### config.mk
export PLATFORM = ihp-sg13g2
export DESIGN_NAME = counter_bounded_shift
export DESIGN_NICKNAME = d
export VERILOG_FILES = /design/src/rtl/counter_bounded_shift.sv
export SDC_FILE = /design/constraint.sdc
export NUM_CORES = 1
export LEC_CHECK = 0
export BUFFER_PORTS_ARGS = -buffer_cell sg13g2_buf_2
export CAP_MARGIN = 10
export CORE_MARGIN = 30
export CORE_UTILIZATION = 45
export CTS_CLUSTER_SIZE = 8
export DETAILED_ROUTE_END_ITERATION = 7
export GPL_TIMING_DRIVEN = 0
export PLACE_DENSITY = 0.66
export SYNTH_ARGS = -nofsm -noshare
export SYNTH_HDL_FRONTEND = slang
export SYNTH_SLANG_ARGS = --single-unit
### constraint.sdc
create_clock -name C -period 2.8 [get_ports C]
set_input_delay 0.14 -clock C [delete_from_list [all_inputs] [get_ports C]]
set_output_delay 0.14 -clock C [all_outputs]
set_load 0.03 [all_outputs]
### src/rtl/counter_bounded_shift.sv
// Bounded up/down counter with shift and rotate operations.
// Wrap or saturate at programmable bounds; TC pulse and sticky OVF.
module counter_bounded_shift #(
    parameter int             N         = 8,
    parameter logic [N-1:0]   RESET_VAL = '0
) (
    input  logic         C,
    input  logic         R,
    input  logic         EN,
    input  logic [N-1:0] D,
    input  logic         L,
    input  logic         INC,
    input  logic         DEC,
    input  logic [N-1:0] STEP,
    input  logic [N-1:0] LO,
    input  logic [N-1:0] HI,
    input  logic         SAT,
    input  logic         SHL,
    input  logic         SHR,
    input  logic         ROL,
    input  logic         ROR,
    input  logic         SI,
    input  logic         CLR_OVF,
    output logic [N-1:0] Q,
    output logic         TC,
    output logic         OVF
);

    logic [N:0]   sum;
    logic [N-1:0] diff;
    logic         cnt_ok;
    logic         inc_ev;
    logic         dec_ev;
    logic         evt;
    logic [N-1:0] q_nxt;

    // Boundary detection in N+1 bits so Q+STEP cannot silently wrap
    always_comb begin
        sum    = {1'b0, Q} + {1'b0, STEP};
        diff   = Q - STEP;
        cnt_ok = (STEP != '0) && (LO <= HI);
        inc_ev = cnt_ok && (sum > {1'b0, HI});
        dec_ev = cnt_ok && ((Q < STEP) || (diff < LO));
    end

    // Select one operation by priority and flag boundary events
    always_comb begin
        q_nxt = Q;
        evt   = 1'b0;
        if (EN) begin
            if (L) begin
                q_nxt = D;
            end else if (INC || DEC) begin
                if (INC && !DEC && cnt_ok) begin
                    if (inc_ev) begin
                        evt   = 1'b1;
                        q_nxt = SAT ? HI : LO;
                    end else begin
                        q_nxt = sum[N-1:0];
                    end
                end else if (DEC && !INC && cnt_ok) begin
                    if (dec_ev) begin
                        evt   = 1'b1;
                        q_nxt = SAT ? LO : HI;
                    end else begin
                        q_nxt = diff;
                    end
                end
            end else if (SHL) begin
                q_nxt = {Q[N-2:0], SI};
            end else if (SHR) begin
                q_nxt = {SI, Q[N-1:1]};
            end else if (ROL) begin
                q_nxt = {Q[N-2:0], Q[N-1]};
            end else if (ROR) begin
                q_nxt = {Q[0], Q[N-1:1]};
            end
        end
    end

    // Register value, terminal-count pulse and sticky flag; set beats clear
    always_ff @(posedge C) begin
        if (R) begin
            Q   <= RESET_VAL;
            TC  <= 1'b0;
            OVF <= 1'b0;
        end else begin
            Q   <= q_nxt;
            TC  <= evt;
            OVF <= evt | (OVF & ~CLR_OVF);
        end
    end

endmodule

### ihp-sg13g2_excerpts/config.mk
# Some lines of ihp-sg13g2/config.mk
# The design's config.mk overrides what is set with ?=.
export DONT_USE_CELLS += \
sg13g2_lgcp_1 \
sg13g2_sighold \
sg13g2_slgcp_1 \
sg13g2_dfrbp_2
export IO_PLACER_V ?= Metal2
export IO_PLACER_H ?= Metal3
export CORE_MARGIN ?= 17.5
export PLACE_DENSITY ?= 0.65
export MIN_ROUTING_LAYER    ?= Metal2
export MAX_ROUTING_LAYER    ?= Metal5
### ihp-sg13g2_excerpts/tech.lef
# Some lines of ihp-sg13g2/lef/sg13g2_tech.lef
LAYER Metal1
  TYPE ROUTING ;
  DIRECTION HORIZONTAL ;
  PITCH 0.42 ;
  WIDTH 0.16 ;
END Metal1
LAYER Metal2
  TYPE ROUTING ;
  DIRECTION VERTICAL ;
  PITCH 0.48 ;
  WIDTH 0.20 ;
END Metal2
LAYER Metal3
  TYPE ROUTING ;
  DIRECTION HORIZONTAL ;
  PITCH 0.42 ;
  WIDTH 0.20 ;
END Metal3
LAYER Metal4
  TYPE ROUTING ;
  DIRECTION VERTICAL ;
  PITCH 0.48 ;
  WIDTH 0.20 ;
END Metal4
LAYER Metal5
  TYPE ROUTING ;
  DIRECTION HORIZONTAL ;
  PITCH 0.42 ;
  WIDTH 0.20 ;
END Metal5
# Some lines of ihp-sg13g2/lef/sg13g2_stdcell.lef
SITE CoreSite
  CLASS CORE ;
  SIZE 0.48 BY 3.78 ;
END CoreSite
### ihp-sg13g2_excerpts/setRC.tcl
# Some lines of ihp-sg13g2/setRC.tcl
# Resistance in kohm and capacitance in pF, per um of wire. Final timing uses extracted values instead.
set_layer_rc -layer Metal2 -resistance 2.53519E-03 -capacitance 1.69121E-04
set_layer_rc -layer Metal3 -resistance 1.54329E-03 -capacitance 1.82832E-04
set_layer_rc -layer Metal4 -resistance 6.31424E-04 -capacitance 1.66454E-04
set_layer_rc -layer Metal5 -resistance 6.84051E-04 -capacitance 8.57431E-05
set_wire_rc -signal -resistance 2.07259E-03 -capacitance 1.73072E-04
set_wire_rc -clock -resistance 2.48603E-03 -capacitance 1.44812E-04
### ihp-sg13g2_excerpts/cells.lib
/* Parts of the Liberty data used for synthesis and timing (excerpt, values as in the source).
   Cells: for some kinds of gate, the type with the most instances after synthesis (run 1). Some
   cells of the worst setup path after synthesis (run 1) are included. Some of that path's arcs have
   their delay table, in full. Of an arc's conditions, only those that set its delay on the path are
   kept. Other cells, attributes and tables are omitted. */
/* ihp-sg13g2/lib/sg13g2_stdcell_typ_1p20V_25C.lib */
library (sg13g2_stdcell_typ_1p20V_25C) {
  delay_model : table_lookup;
  capacitive_load_unit (1,pf);
  leakage_power_unit : "1pW";
  time_unit : "1ns";
  voltage_unit : "1V";
  nom_temperature : 25;
  nom_voltage : 1.2;
  operating_conditions (sg13g2_stdcell_typ_1p20V_25C) {
    process : 1;
    temperature : 25;
    voltage : 1.2;
  }
  lu_table_template (TIMING_DELAY_7x7ds1) {
    variable_1 : input_net_transition;
    variable_2 : total_output_net_capacitance;
  }
  cell (sg13g2_a21oi_1) {
    area : 9.072;
    cell_leakage_power : 114.477;
    pin (Y) {
      direction : "output";
      function : "!((A1*A2)+B1)";
    }
    pin (A1) {
      direction : "input";
      capacitance : 0.00301392;
    }
    pin (A2) {
      direction : "input";
      capacitance : 0.00304949;
    }
    pin (B1) {
      direction : "input";
      capacitance : 0.00287829;
    }
  }
  cell (sg13g2_a22oi_1) {
    area : 10.8486;
    pin (Y) {
      direction : "output";
      function : "!((A1*A2)+(B1*B2))";
      timing () {
        related_pin : "B1";
        timing_sense : negative_unate;
        timing_type : combinational;
        when : "(A1 * !A2)";
        cell_fall (TIMING_DELAY_7x7ds1) {
          index_1 ("0.0186, 0.0966, 0.174, 0.3294, 0.6408, 1.263, 2.5074");
          index_2 ("0.001, 0.0234, 0.039, 0.0648, 0.108, 0.18, 0.3");
          values ( \
            "0.0392895, 0.132523, 0.196442, 0.30198, 0.478713, 0.772767, 1.26256", \
            "0.0650739, 0.169775, 0.234439, 0.340291, 0.517098, 0.811561, 1.30114", \
            "0.0807496, 0.201356, 0.269038, 0.376183, 0.553323, 0.847641, 1.33809", \
            "0.101953, 0.253105, 0.329126, 0.443632, 0.624518, 0.919581, 1.40981", \
            "0.129183, 0.333669, 0.427206, 0.559187, 0.756708, 1.06264, 1.55541", \
            "0.164868, 0.452975, 0.575339, 0.742205, 0.976654, 1.3183, 1.8381", \
            "0.213162, 0.613124, 0.787726, 1.0131, 1.31454, 1.73101, 2.32556" \
          );
        }
      }
    }
    pin (A1) {
      direction : "input";
      capacitance : 0.00310361;
    }
    pin (A2) {
      direction : "input";
      capacitance : 0.00309569;
    }
    pin (B1) {
      direction : "input";
      capacitance : 0.00303787;
    }
    pin (B2) {
      direction : "input";
      capacitance : 0.00301539;
    }
  }
  cell (sg13g2_and3_1) {
    area : 12.7008;
    pin (X) {
      direction : "output";
      function : "(A*B*C)";
      timing () {
        related_pin : "C";
        timing_sense : positive_unate;
        timing_type : combinational;
        cell_rise (TIMING_DELAY_7x7ds1) {
          index_1 ("0.0186, 0.0966, 0.174, 0.3294, 0.6408, 1.263, 2.5074");
          index_2 ("0.001, 0.0234, 0.039, 0.0648, 0.108, 0.18, 0.3");
          values ( \
            "0.102966, 0.178324, 0.22243, 0.294124, 0.413739, 0.612853, 0.944214", \
            "0.132, 0.208011, 0.252019, 0.323793, 0.443281, 0.642261, 0.973695", \
            "0.152779, 0.230248, 0.274508, 0.346346, 0.466001, 0.665074, 0.997022", \
            "0.18448, 0.264937, 0.309197, 0.381143, 0.500783, 0.699853, 1.03113", \
            "0.230182, 0.31692, 0.361601, 0.433694, 0.553215, 0.752401, 1.08406", \
            "0.288852, 0.39, 0.4359, 0.508476, 0.62829, 0.827051, 1.15799", \
            "0.366046, 0.489932, 0.541633, 0.617824, 0.73948, 0.938305, 1.27002" \
          );
        }
      }
    }
    pin (A) {
      direction : "input";
      capacitance : 0.00253572;
    }
    pin (B) {
      direction : "input";
      capacitance : 0.00251441;
    }
    pin (C) {
      direction : "input";
      capacitance : 0.00252248;
    }
  }
  cell (sg13g2_nand2_1) {
    area : 7.2576;
    cell_leakage_power : 81.2456;
    pin (Y) {
      direction : "output";
      function : "!(A*B)";
      timing () {
        related_pin : "B";
        timing_sense : negative_unate;
        timing_type : combinational;
        cell_fall (TIMING_DELAY_7x7ds1) {
          index_1 ("0.0186, 0.0966, 0.174, 0.3294, 0.6408, 1.263, 2.5074");
          index_2 ("0.001, 0.0234, 0.039, 0.0648, 0.108, 0.18, 0.3");
          values ( \
            "0.0350609, 0.128175, 0.191859, 0.297118, 0.473446, 0.766725, 1.25585", \
            "0.0596944, 0.16506, 0.229528, 0.335047, 0.5114, 0.805367, 1.2942", \
            "0.0739712, 0.196359, 0.264002, 0.370969, 0.547623, 0.84148, 1.33094", \
            "0.0923331, 0.247586, 0.323694, 0.43819, 0.618674, 0.913244, 1.40263", \
            "0.116725, 0.327295, 0.421046, 0.55329, 0.750662, 1.05624, 1.54838", \
            "0.151386, 0.445147, 0.56843, 0.735453, 0.970356, 1.31214, 1.83084", \
            "0.202186, 0.606791, 0.781096, 1.00635, 1.30755, 1.72415, 2.31785" \
          );
        }
      }
    }
    pin (A) {
      direction : "input";
      capacitance : 0.00288593;
    }
    pin (B) {
      direction : "input";
      capacitance : 0.00297812;
    }
  }
  cell (sg13g2_nor2_1) {
    area : 7.2576;
    cell_leakage_power : 82.9235;
    pin (Y) {
      direction : "output";
      function : "!(A+B)";
    }
    pin (A) {
      direction : "input";
      capacitance : 0.00304068;
    }
    pin (B) {
      direction : "input";
      capacitance : 0.00291906;
    }
  }
  cell (sg13g2_o21ai_1) {
    area : 9.072;
    cell_leakage_power : 126.64;
    pin (Y) {
      direction : "output";
      function : "!((A1+A2)*B1)";
    }
    pin (A1) {
      direction : "input";
      capacitance : 0.00337155;
    }
    pin (A2) {
      direction : "input";
      capacitance : 0.0033406;
    }
    pin (B1) {
      direction : "input";
      capacitance : 0.00320963;
    }
  }
}
Cells and area after synthesis (run 1), for the excerpt's cell types

Cells by type:

| cell             | number | area of all instances (um^2) |
|---|---|---|
| o21ai_1          | 45     | 408.2 |
| nor2_1           | 40     | 290.3 |
| nand2_1          | 39     | 283.0 |
| a21oi_1          | 33     | 299.4 |
| a22oi_1          | 10     | 108.5 |
| and3_1           | 2      | 25.4 |
| other types (32) | 247    | 3327.6 |
| total            | 416    | 4742.5 |

Cell delays on the worst setup path before layout (run 1)

OpenSTA, ideal clock, no wires.

Path kind: register to register
Launch clock arrival: 0.0000 ns

Arc by arc:

| cell     | pins     | transitions  | input slew (ns) | fanout | load (pF) | arc delay (ns) | output arrival (ns) |
|---|---|---|---|---|---|---|---|
| dfrbpq_1 | CLK -> Q | rise -> rise | 0.0000          | 2      | 0.0387    | 0.2549         | 0.2549 |
| buf_8    | A -> X   | rise -> rise | 0.1644          | 8      | 0.0272    | 0.1259         | 0.3808 |
| nand2b_1 | B -> Y   | rise -> fall | 0.0337          | 3      | 0.0089    | 0.0765         | 0.4573 |
| a221oi_1 | B1 -> Y  | fall -> rise | 0.0659          | 1      | 0.0039    | 0.1375         | 0.5948 |
| buf_4    | A -> X   | rise -> rise | 0.1187          | 5      | 0.0152    | 0.1329         | 0.7277 |
| o21ai_1  | A1 -> Y  | rise -> fall | 0.0369          | 2      | 0.0063    | 0.0756         | 0.8033 |
| o21ai_1  | A2 -> Y  | fall -> rise | 0.0581          | 2      | 0.0103    | 0.1403         | 0.9436 |
| xor2_1   | B -> X   | rise -> rise | 0.1431          | 4      | 0.0124    | 0.1858         | 1.1294 |
| nand2_1  | B -> Y   | rise -> fall | 0.1388          | 2      | 0.0061    | 0.0936         | 1.2230 |
| a221oi_1 | A1 -> Y  | fall -> rise | 0.0600          | 2      | 0.0065    | 0.1710         | 1.3940 |
| a221oi_1 | C1 -> Y  | rise -> fall | 0.1507          | 1      | 0.0058    | 0.0787         | 1.4727 |
| nor4_2   | A -> Y   | fall -> rise | 0.0959          | 4      | 0.0119    | 0.2019         | 1.6746 |
| and3_1   | C -> X   | rise -> rise | 0.1658          | 1      | 0.0087    | 0.1772         | 1.8518 |
| buf_8    | A -> X   | rise -> rise | 0.0554          | 9      | 0.0271    | 0.0840         | 1.9358 |
| a22oi_1  | B1 -> Y  | rise -> fall | 0.0286          | 1      | 0.0030    | 0.0509         | 1.9867 |
| a221oi_1 | B2 -> Y  | fall -> rise | 0.0684          | 1      | 0.0030    | 0.1435         | 2.1302 |
| nor3_1   | C -> Y   | rise -> fall | 0.1090          | 1      | 0.0014    | 0.0509         | 2.1810 |

Arrival time: 2.1810 ns
Required time: 2.6780 ns
Path slack: 0.4970 ns

==> run metrics, run 1 <==
number of DRC markers in iteration 0=177; Crit path largest cell delay=0.20 ns; Top Metal Used=Metal4; Setup crit end kind=register; Leak=329 nW; clock tree buffer depth=2; Synth top area share=10.3%; worst path cell trace=buf_8 > nor2b_2 > a221oi_1 > buf_4 > buf_1 > or2_1 > xor2_1 > a22oi_1 > a21oi_1 > o21ai_1 > buf_2 > a221oi_1 > nor4_2 > buf_1 > buf_1 > a21oi_2 > a22oi_1 > a221oi_1 > nor3_1; register area share after synthesis=10.3%; Synth area leader=dfrbpq_1; Max Freq=382 MHz; warnings from Yosys=1; Ports=55; Final Hold Viols=0; post-route cell area=5470 µm²; die area=26500 µm²; dpl hpwl=11.1 mm; kind of critical path=register to register; ant diodes=0; Metal2 WL=6.54 mm; clock sink count=10; Power Dens Cells=139 nW/µm²; post-layout util=52.4%; Nets=543; Worst VDD drop=1.04 mV; pins over their fanout limit=0; Well Taps=0; grt total ovfl=0; ranking of synthesized cells by area=dfrbpq_1 10%, o21ai_1 8.6%, a221oi_1 8.0%, buf_8 6.5%, a21oi_1 6.3%; DRC=0; fraction of final layout cells sized beyond drive strength 1=17.7%; Metal3 WL=5.89 mm; Clk Latency, worst-skew pair=0.17 ns; Netlist cell types=38; Post-Syn Instances=416; Tightest Pin Transition=0.465 ns; syn avg cell area=11.4 µm²; drt via density=6.38; clock skew=0.00213 ns; Initial Util=45.5%; Root Driver=buf_4; fin crit share=93.4%; Cell Area, Placed=5280 µm²; clk slew on worst S/H paths=0.04 ns; Yosys reg bits=10; PortBufs=41; list of most frequent post-synthesis cells=45 x o21ai_1, 40 x nor2_1, 39 x nand2_1; Avg WL per Cell=26.4 µm; Inserted Clock Buffers=3; vias=3166; vias in the first global route=3046; min Tclk post-route=2.61 ns; CP Launch Type=register; FP Rows=27; first-pass GRT wire length=19.5 mm; Top FF cell, synth=dfrbpq_1; Mapped Area=4740 µm²; Chip Height=163 µm; worst path arrival time=2.65 ns; area delta synth->final=15.3%; Max Cap Viol=0; Hold WC Path Type=input port to register; drt total wl=13.1 mm; Final Slew Violations=0; post-route ant nets=0; TritonRoute pass-1 iters=4; Chip Width=163 µm; final setup violation count=0; GRT Total Usage=6.35%; Slew HR=81.5%; Placer Congestion=0.505; antenna violations before repair=0; Crit-path slowest cell=a22oi_1; TritonCTS clock tree=built; Crit Path Max Fanout=8; Tot Pwr=0.758 mW; most frequent cell after synthesis=o21ai_1; largest net degree at the start of global routing=9; outcome=complete, no violations; core area=10400 µm²; CTS H-tree lvls=1; Worst EP required=2.83 ns; routed wl Metal4=676 µm; Hold-fix buffers, CTS=0
-- state kept, by name, indices dropped and copies added (netlist names) --
register / cells
Q: 8
TC: 1
OVF: 1
-- per-stage QoR --
| stage | cells | worst slack (ns) | hold slack [ns] | TNS (ns) |
|---|---|---|---|---|
| 6_report | 496 | 0.185 | 0.177 | 0 |
| 3_3_place_gp | 466 | 0.138 | 0.299 | 0 |
| 4_1_cts | 484 | 0.0239 | 0.171 | 0 |
| 2_1_floorplan | 425 | 0.497 | 0.264 | 0 |
| 3_5_place_dp | 480 | -0.158 | 0.306 | -0.811 |
| 5_1_grt | 496 | -0.0387 | 0.177 | -0.176 |
-- path summary, 6_finish.rpt --
| path | from | end | slack, ns | cells past startpoint |
|---|---|---|---|---|
| setup / recovery | Q[0] | Q[4] | 0.19 | 19 |
| hold / removal | R | Q[7] | 0.18 | 3 |
| setup reg to reg | Q[0] | Q[4] | 0.19 | 19 |
| hold reg to reg | OVF | OVF | 0.31 | 1 |
-- kinds of logic (layout without fill, tap and decap cells) --
kind of cell           Yosys count  in the layout  share of synthesized area [%]
AND/OR/NAND/NOR                181            181                           33.3
AO/OA/AOI/OAI                  128            128                           29.0
buffers and inverters           60            131                           14.3
multiplexers                    19             19                           7.69
XOR/XNOR                        17             17                           5.20
flip-flops                      10             10                           10.3
other                            1             10                          0.153
-- worst max-delay path: cells and delay by family (launching register included) --
family	cells	cell delay [ns]
AO/OA/AOI/OAI	8	1.04
XOR/XNOR	1	0.11
buffers and inverters	6	0.60
flip-flops	1	0.19
AND/OR/NAND/NOR	4	0.54
-- area by class of cell --
cell class,count,area [µm²]
fill,684,4970
multi-input combinational,345,3590
timing repair buffer,68,579
buffer,32,537
sequential,10,490
inverter,28,152
tie,10,72.6
clock buffer,3,43.5
-- power by group --
part           internal, mW  total [mW]  switching [mW]
Sequential            0.207       0.213         0.00614
Clock                0.0393      0.0714          0.0319
Combinational         0.210       0.473           0.263
-- metal layers --
layer	GRT usage (%)	vias to the layer above
Metal5	0	-
Metal4	0	0
Metal3	10.3	120
Metal2	15.6	1415
Metal1	-	1631
-- placed cells by master, fill, tap and decap left out, types with 6 or more instances in the layout --
master | netlist | final
and2_1 | 10 | 10
tiehi | 1 | 10
nand2b_1 | 27 | 26
nand3_1 | 9 | 9
a21oi_1 | 33 | 32
nand2_1 | 39 | 39
dfrbpq_1 | 10 | 10
buf_2 | 1 | 44
o21ai_1 | 45 | 45
mux2_1 | 8 | 8
nor2b_1 | 12 | 12
inv_1 | 28 | 28
nor3_1 | 17 | 16
buf_8 | 13 | 14
nor4_1 | 7 | 6
a21o_1 | 13 | 13
mux2_2 | 11 | 11
a221oi_1 | 26 | 26
a22oi_1 | 10 | 10
buf_4 | 5 | 8
buf_1 | 11 | 35
xnor2_1 | 9 | 9
nor2_1 | 40 | 40
xor2_1 | 8 | 8
-- repair_timing --
item	CTS	global route
setup buffers	1	12
resized for setup	0	7
setup endpoints to repair	2	7
pin swaps	1	13
No activity file was read; power rests on OpenSTA's default activity.
==> inputs of run 2 (changes only) <==
CORE_ASPECT_RATIO = 0.75   (was default)
==> run 2 against run 1 <==
Against the previous run: sequential share of layout area about the same; largest cell class unchanged; setup slack better by 0.018 ns; fmax rose by 0.71%; power rose by 1.4%.
==> run metrics, run 2 (same netlist as run 1, synthesis figures left out) <==
pins over their fanout limit=0; post-layout util=53.6%; Leak=325 nW; Worst VDD drop=1.63 mV; CTS H-tree lvls=1; worst path arrival time=2.65 ns; core area=10300 µm²; Max Freq=385 MHz; Power Dens Cells=140 nW/µm²; Slew HR=79.9%; number of DRC markers in iteration 0=168; antenna violations before repair=0; Final Slew Violations=0; WHS=0.190 ns; Inserted Clock Buffers=3; post-route cell area=5500 µm²; drt total wl=13.4 mm; die area=26600 µm²; clk slew on worst S/H paths=0.04 ns; Nets=545; Ports=55; Worst EP required=2.85 ns; clock sink count=10; Max Cap Viol=0; largest net degree at the start of global routing=9; vias in the first global route=3169; Avg WL per Cell=26.9 µm; number of flip-flops in the largest register=8; GRT Total Usage=6.44%; Root Driver=buf_4; clock tree buffer depth=2; Crit path largest cell delay=0.22 ns; ant diodes=0; Well Taps=0; Finished Layout Cells=498; min Tclk post-route=2.60 ns; most common cell after layout, fill and taps aside=buf_2; Hold WC Path Type=input port to register; area delta synth->final=16.1%; Placer Congestion=0.500; Setup crit end kind=register; fin crit share=92.7%; PortBufs=41; top flop regs=Q: 8 flops, OVF: 1 flops, TC: 1 flops; FP Rows=23; TritonRoute pass-1 iters=4; Chip Width=179 µm; vias=3184; final setup TNS=0 ns; TritonCTS clock tree=built; worst path cell trace=buf_16 > buf_1 > nor2b_2 > a221oi_1 > buf_4 > buf_1 > or2_1 > xor2_1 > a22oi_1 > a21oi_1 > o21ai_1 > buf_2 > a221oi_1 > nor4_2 > and3_1 > buf_8 > buf_8 > a22oi_1 > a221oi_1 > nor3_1; Critical Path Most Common Cell=a221oi_1; drt via density=6.39; Clk Latency, worst-skew pair=0.17 ns; grt total ovfl=0; clock skew=0.00186 ns; DRC=0; Final Hold Viols=0; Crit Path Max Fanout=8; Hold-fix buffers, CTS=0; placed cell count=480; Initial Util=46.2%; dpl hpwl=11.3 mm; post-route ant nets=0; kind of critical path=input port to register; Tightest Pin Transition=0.504 ns; first-pass GRT wire length=19.9 mm; Crit-path slowest cell=nor2b_2; Chip Height=149 µm; RSZ-0062 raised after global routing=no; outcome=complete, no violations; CP Launch Type=input port; final setup violation count=0; Largest Register=Q; most frequent cells in the layout=46 x buf_2, 45 x o21ai_1, 40 x nor2_1, 38 x nand2_1, 35 x buf_1; Cell Area, Placed=5280 µm²; fraction of final layout cells sized beyond drive strength 1=18.9%
[run 2: changes by cell type in the layout (fill, tap and decap cells not counted), sizes merged]
cell | before | now
buf | 102 | 104
[run 2: cell type report]
| type | count | area [µm²] |
|---|---|---|
| fillers | 633 | 4760 |
| multi-input cells | 345 | 3600 |
| repair buffers | 70 | 606 |
| plain buffers | 32 | 537 |
| flip-flops and latches | 10 | 494 |
| inverters | 28 | 154 |
| tie cells | 10 | 72.6 |
| clock buffers | 3 | 43.5 |
[run 2: per-layer routing]
layer	GRT usage [%]	wire (µm)
Metal5	0	0
Metal4	0	396
Metal3	11.9	6570
Metal2	14.1	6440
[run 2: power breakdown]
group | internal (mW) | switching, mW
clock network | 0.0393 | 0.0314
registers | 0.208 | 0.00626
logic | 0.214 | 0.269
[run 2: repair_timing]
| item | in CTS | in global routing |
|---|---|---|
| pin swaps | 2 | 16 |
| endpoints found under the setup margin | 6 | 9 |
| gates resized for setup | 0 | 13 |
| hold endpoints to repair | 0 | 0 |
| setup buffers | 4 | 11 |
[run 2: worst paths after layout]
check	start	end	slack (ns)	cells after the start
setup reg to reg	Q[0]	Q[4]	0.22	19
setup / recovery	STEP[0]	Q[4]	0.20	20
hold reg to reg	OVF	OVF	0.31	1
hold / removal	CLR_OVF	OVF	0.19	3
[run 2: critical path, delay by kind of cell]
kind / cells / cell delay, ns
simple gates: 5 / 0.79
compound gates: 7 / 0.92
buf+inv: 7 / 0.67
xor+xnor: 1 / 0.12
[run 2: through the flow]
step | total power [mW] | worst slack (ns)
after CTS | 0.742 | 0.00159
after global routing | 0.814 | 0.00123
final | 0.768 | 0.203
after floorplan | 0.547 | 0.497
after detailed placement | 0.664 | -0.285
after global placement | 0.653 | 0.158
==> inputs of run 3 (changes only) <==
MAX_ROUTING_LAYER = Metal4   (was default)
==> run 3 against run 2 <==
Against the previous run: clock power fell by 1%; flip-flop and latch count did not move; final cell count did not move; wire length rose by 0.13%; critical path depth did not move; critical path type unchanged; combinational power barely moved; die area did not move.
==> run metrics, run 3 (same netlist as run 1, synthesis figures left out) <==
outcome=complete, no violations; Sw Share=39.8%; Pint=0.461 mW; Initial Util=46.2%; Metal3 Track Usage GR=11.9%; HP Start=CLR_OVF; Well Taps=0; Placer Congestion=0.619; Worst VDD drop=1.62 mV; clock skew=0.00350 ns; Reg-to-Reg End=Q[4]; final setup violation count=0; Slew HR=79.9%; Clk Latency, worst-skew pair=0.17 ns; post-route cell area=5500 µm²; top flop regs=Q: 8 flops, OVF: 1 flops, TC: 1 flops; Chip Height=149 µm; Cell Area, Placed=5280 µm²; Fill cells=633; Worst EP required=2.85 ns; TritonCTS clock tree=built; Global Route Metal2 Usage=14.2%; worst path cell trace=buf_16 > buf_1 > nor2b_2 > a221oi_1 > buf_4 > buf_1 > or2_1 > xor2_1 > a22oi_1 > a21oi_1 > o21ai_1 > buf_2 > a221oi_1 > nor4_2 > and3_1 > buf_8 > buf_8 > a22oi_1 > a221oi_1 > nor3_1; Place WS=-0.285 ns; Ports=55; Net Switching=0.305 mW; dpl hpwl=11.3 mm; vias in the first global route=3192; Tightest Pin Transition=0.505 ns; ant diodes=0; fin crit share=92.3%; Reg2Reg Setup Slack=0.23 ns; vias=3188; CP endpoint=Q[4]; die area=26600 µm²; post-route ant nets=0; fraction of final layout cells sized beyond drive strength 1=18.9%; GRT Total Usage=8.95%; Hold-fix buffers, CTS=0; Power Dens Cells=139 nW/µm²; WHS=0.190 ns; first-pass GRT wire length=20.0 mm; Largest Register=Q; TritonRoute pass-1 iters=4; core area=10300 µm²; grt total ovfl=0; Crit-path slowest cell=nor2b_2; CP Launch Type=input port; worst r2r src=Q[0]; Flop pwr share=28.0%; clk slew on worst S/H paths=0.04 ns; Nets=545; Crit path largest cell delay=0.23 ns; worst path arrival time=2.63 ns; Max Cap Viol=0; Avg WL per Cell=27.0 µm; routed wl Metal4=505 µm; Logic pwr share=62.9%; CTS H-tree lvls=1; most common cell after layout, fill and taps aside=buf_2; DRC=0; most frequent cells in the layout=46 x buf_2, 45 x o21ai_1, 40 x nor2_1, 38 x nand2_1, 35 x buf_1; GR peak layer=Metal2; kind of critical path=input port to register; min Tclk post-route=2.58 ns; Final Slew Violations=0; Metal4 usage=0%; pins over their fanout limit=0; R2R depth=19; area delta synth->final=16.1%; clock share of power=9.1%; setup ws final=0.217 ns; clock sink count=10; Crit Path Max Fanout=8; Metal2 WL=6.34 mm; drt total wl=13.4 mm; largest net degree at the start of global routing=9; PortBufs=41; Leak=325 nW; Root Driver=buf_4; drt via density=6.40; Final Hold Viols=0; Inserted Clock Buffers=3; number of DRC markers in iteration 0=200; Metal3 WL=6.58 mm; Chip Width=179 µm; Setup crit end kind=register; Worst Setup SP=STEP[0]; number of flip-flops in the largest register=8; Max Freq=387 MHz; RSZ-0062 raised after global routing=no; FP Rows=23; antenna violations before repair=0; Hold WC Path Type=input port to register; Critical Path Most Common Cell=a221oi_1; clock tree buffer depth=2
==> run 3: cell counts in the layout (fill, tap and decap cells not counted) <==
Identical to the previous run, type by type.
==> run 3: what timing repair did <==
| action | CTS | global route |
|---|---|---|
| gates cloned | 0 | 0 |
| endpoints found under the setup margin | 6 | 9 |
| setup buffers | 4 | 11 |
| pin swaps | 2 | 16 |
| hold endpoints to repair | 0 | 0 |
| resized for setup | 0 | 13 |
==> run 3: final cells by class <==
| class | count | area [µm²] | area share [%] |
|---|---|---|---|
| multi-input combinational | 345 | 3600 | 65.4 |
| sequential | 10 | 494 | 8.97 |
| clock buffer | 3 | 43.5 | 0.791 |
| tie | 10 | 72.6 | 1.32 |
| timing repair buffer | 70 | 606 | 11.0 |
| buffer | 32 | 537 | 9.76 |
| inverter | 28 | 154 | 2.80 |
==> run 3: how the worst min path moves through the flow <==
stage,cells past startpoint,endpoint,slack (ns)
6_report,3,OVF,0.19
5_1_grt,3,OVF,0.18
4_1_cts,3,OVF,0.18
3_5_place_dp,1,OVF,0.31
3_3_place_gp,1,OVF,0.30
2_1_floorplan,2,Q[7],0.26
==> run 3: power groups by stage <==
| stage | registers [mW] | clock network (mW) | logic [mW] |
|---|---|---|---|
| global route | 0.215 | 0.0793 | 0.520 |
| detailed placement | 0.216 | 0 | 0.449 |
| CTS | 0.213 | 0.0737 | 0.455 |
| finish | 0.214 | 0.0700 | 0.482 |
| floorplan | 0.225 | 0 | 0.322 |
| global placement | 0.215 | 0 | 0.437 |
==> run 3: stage by stage <==
| stage | std cells | utilization [%] | TNS (ns) | power, mW |
|---|---|---|---|---|
| finish | 498 | 53.6 | 0 | 0.767 |
| global route | 498 | 53.6 | 0 | 0.814 |
| CTS | 487 | 52.2 | 0 | 0.742 |
| detailed placement | 480 | 51.4 | -1.60 | 0.664 |
| global placement | 466 | 50.5 | 0 | 0.653 |
| floorplan | 425 | - | 0 | 0.547 |
==> run 3: worst max-delay path, delay by kind of cell <==
| kind | cells | cell delay, ns |
|---|---|---|
| buf+inv | 7 | 0.67 |
| simple gates | 5 | 0.80 |
| xor+xnor | 1 | 0.12 |
| compound gates | 7 | 0.91 |
==> run 3: routing by layer <==
metal / up-vias / part of all wire, %
Metal5: - / 0
Metal4: 0 / 3.8
Metal3: 83 / 49
Metal2: 1477 / 47
Metal1: 1628 / -
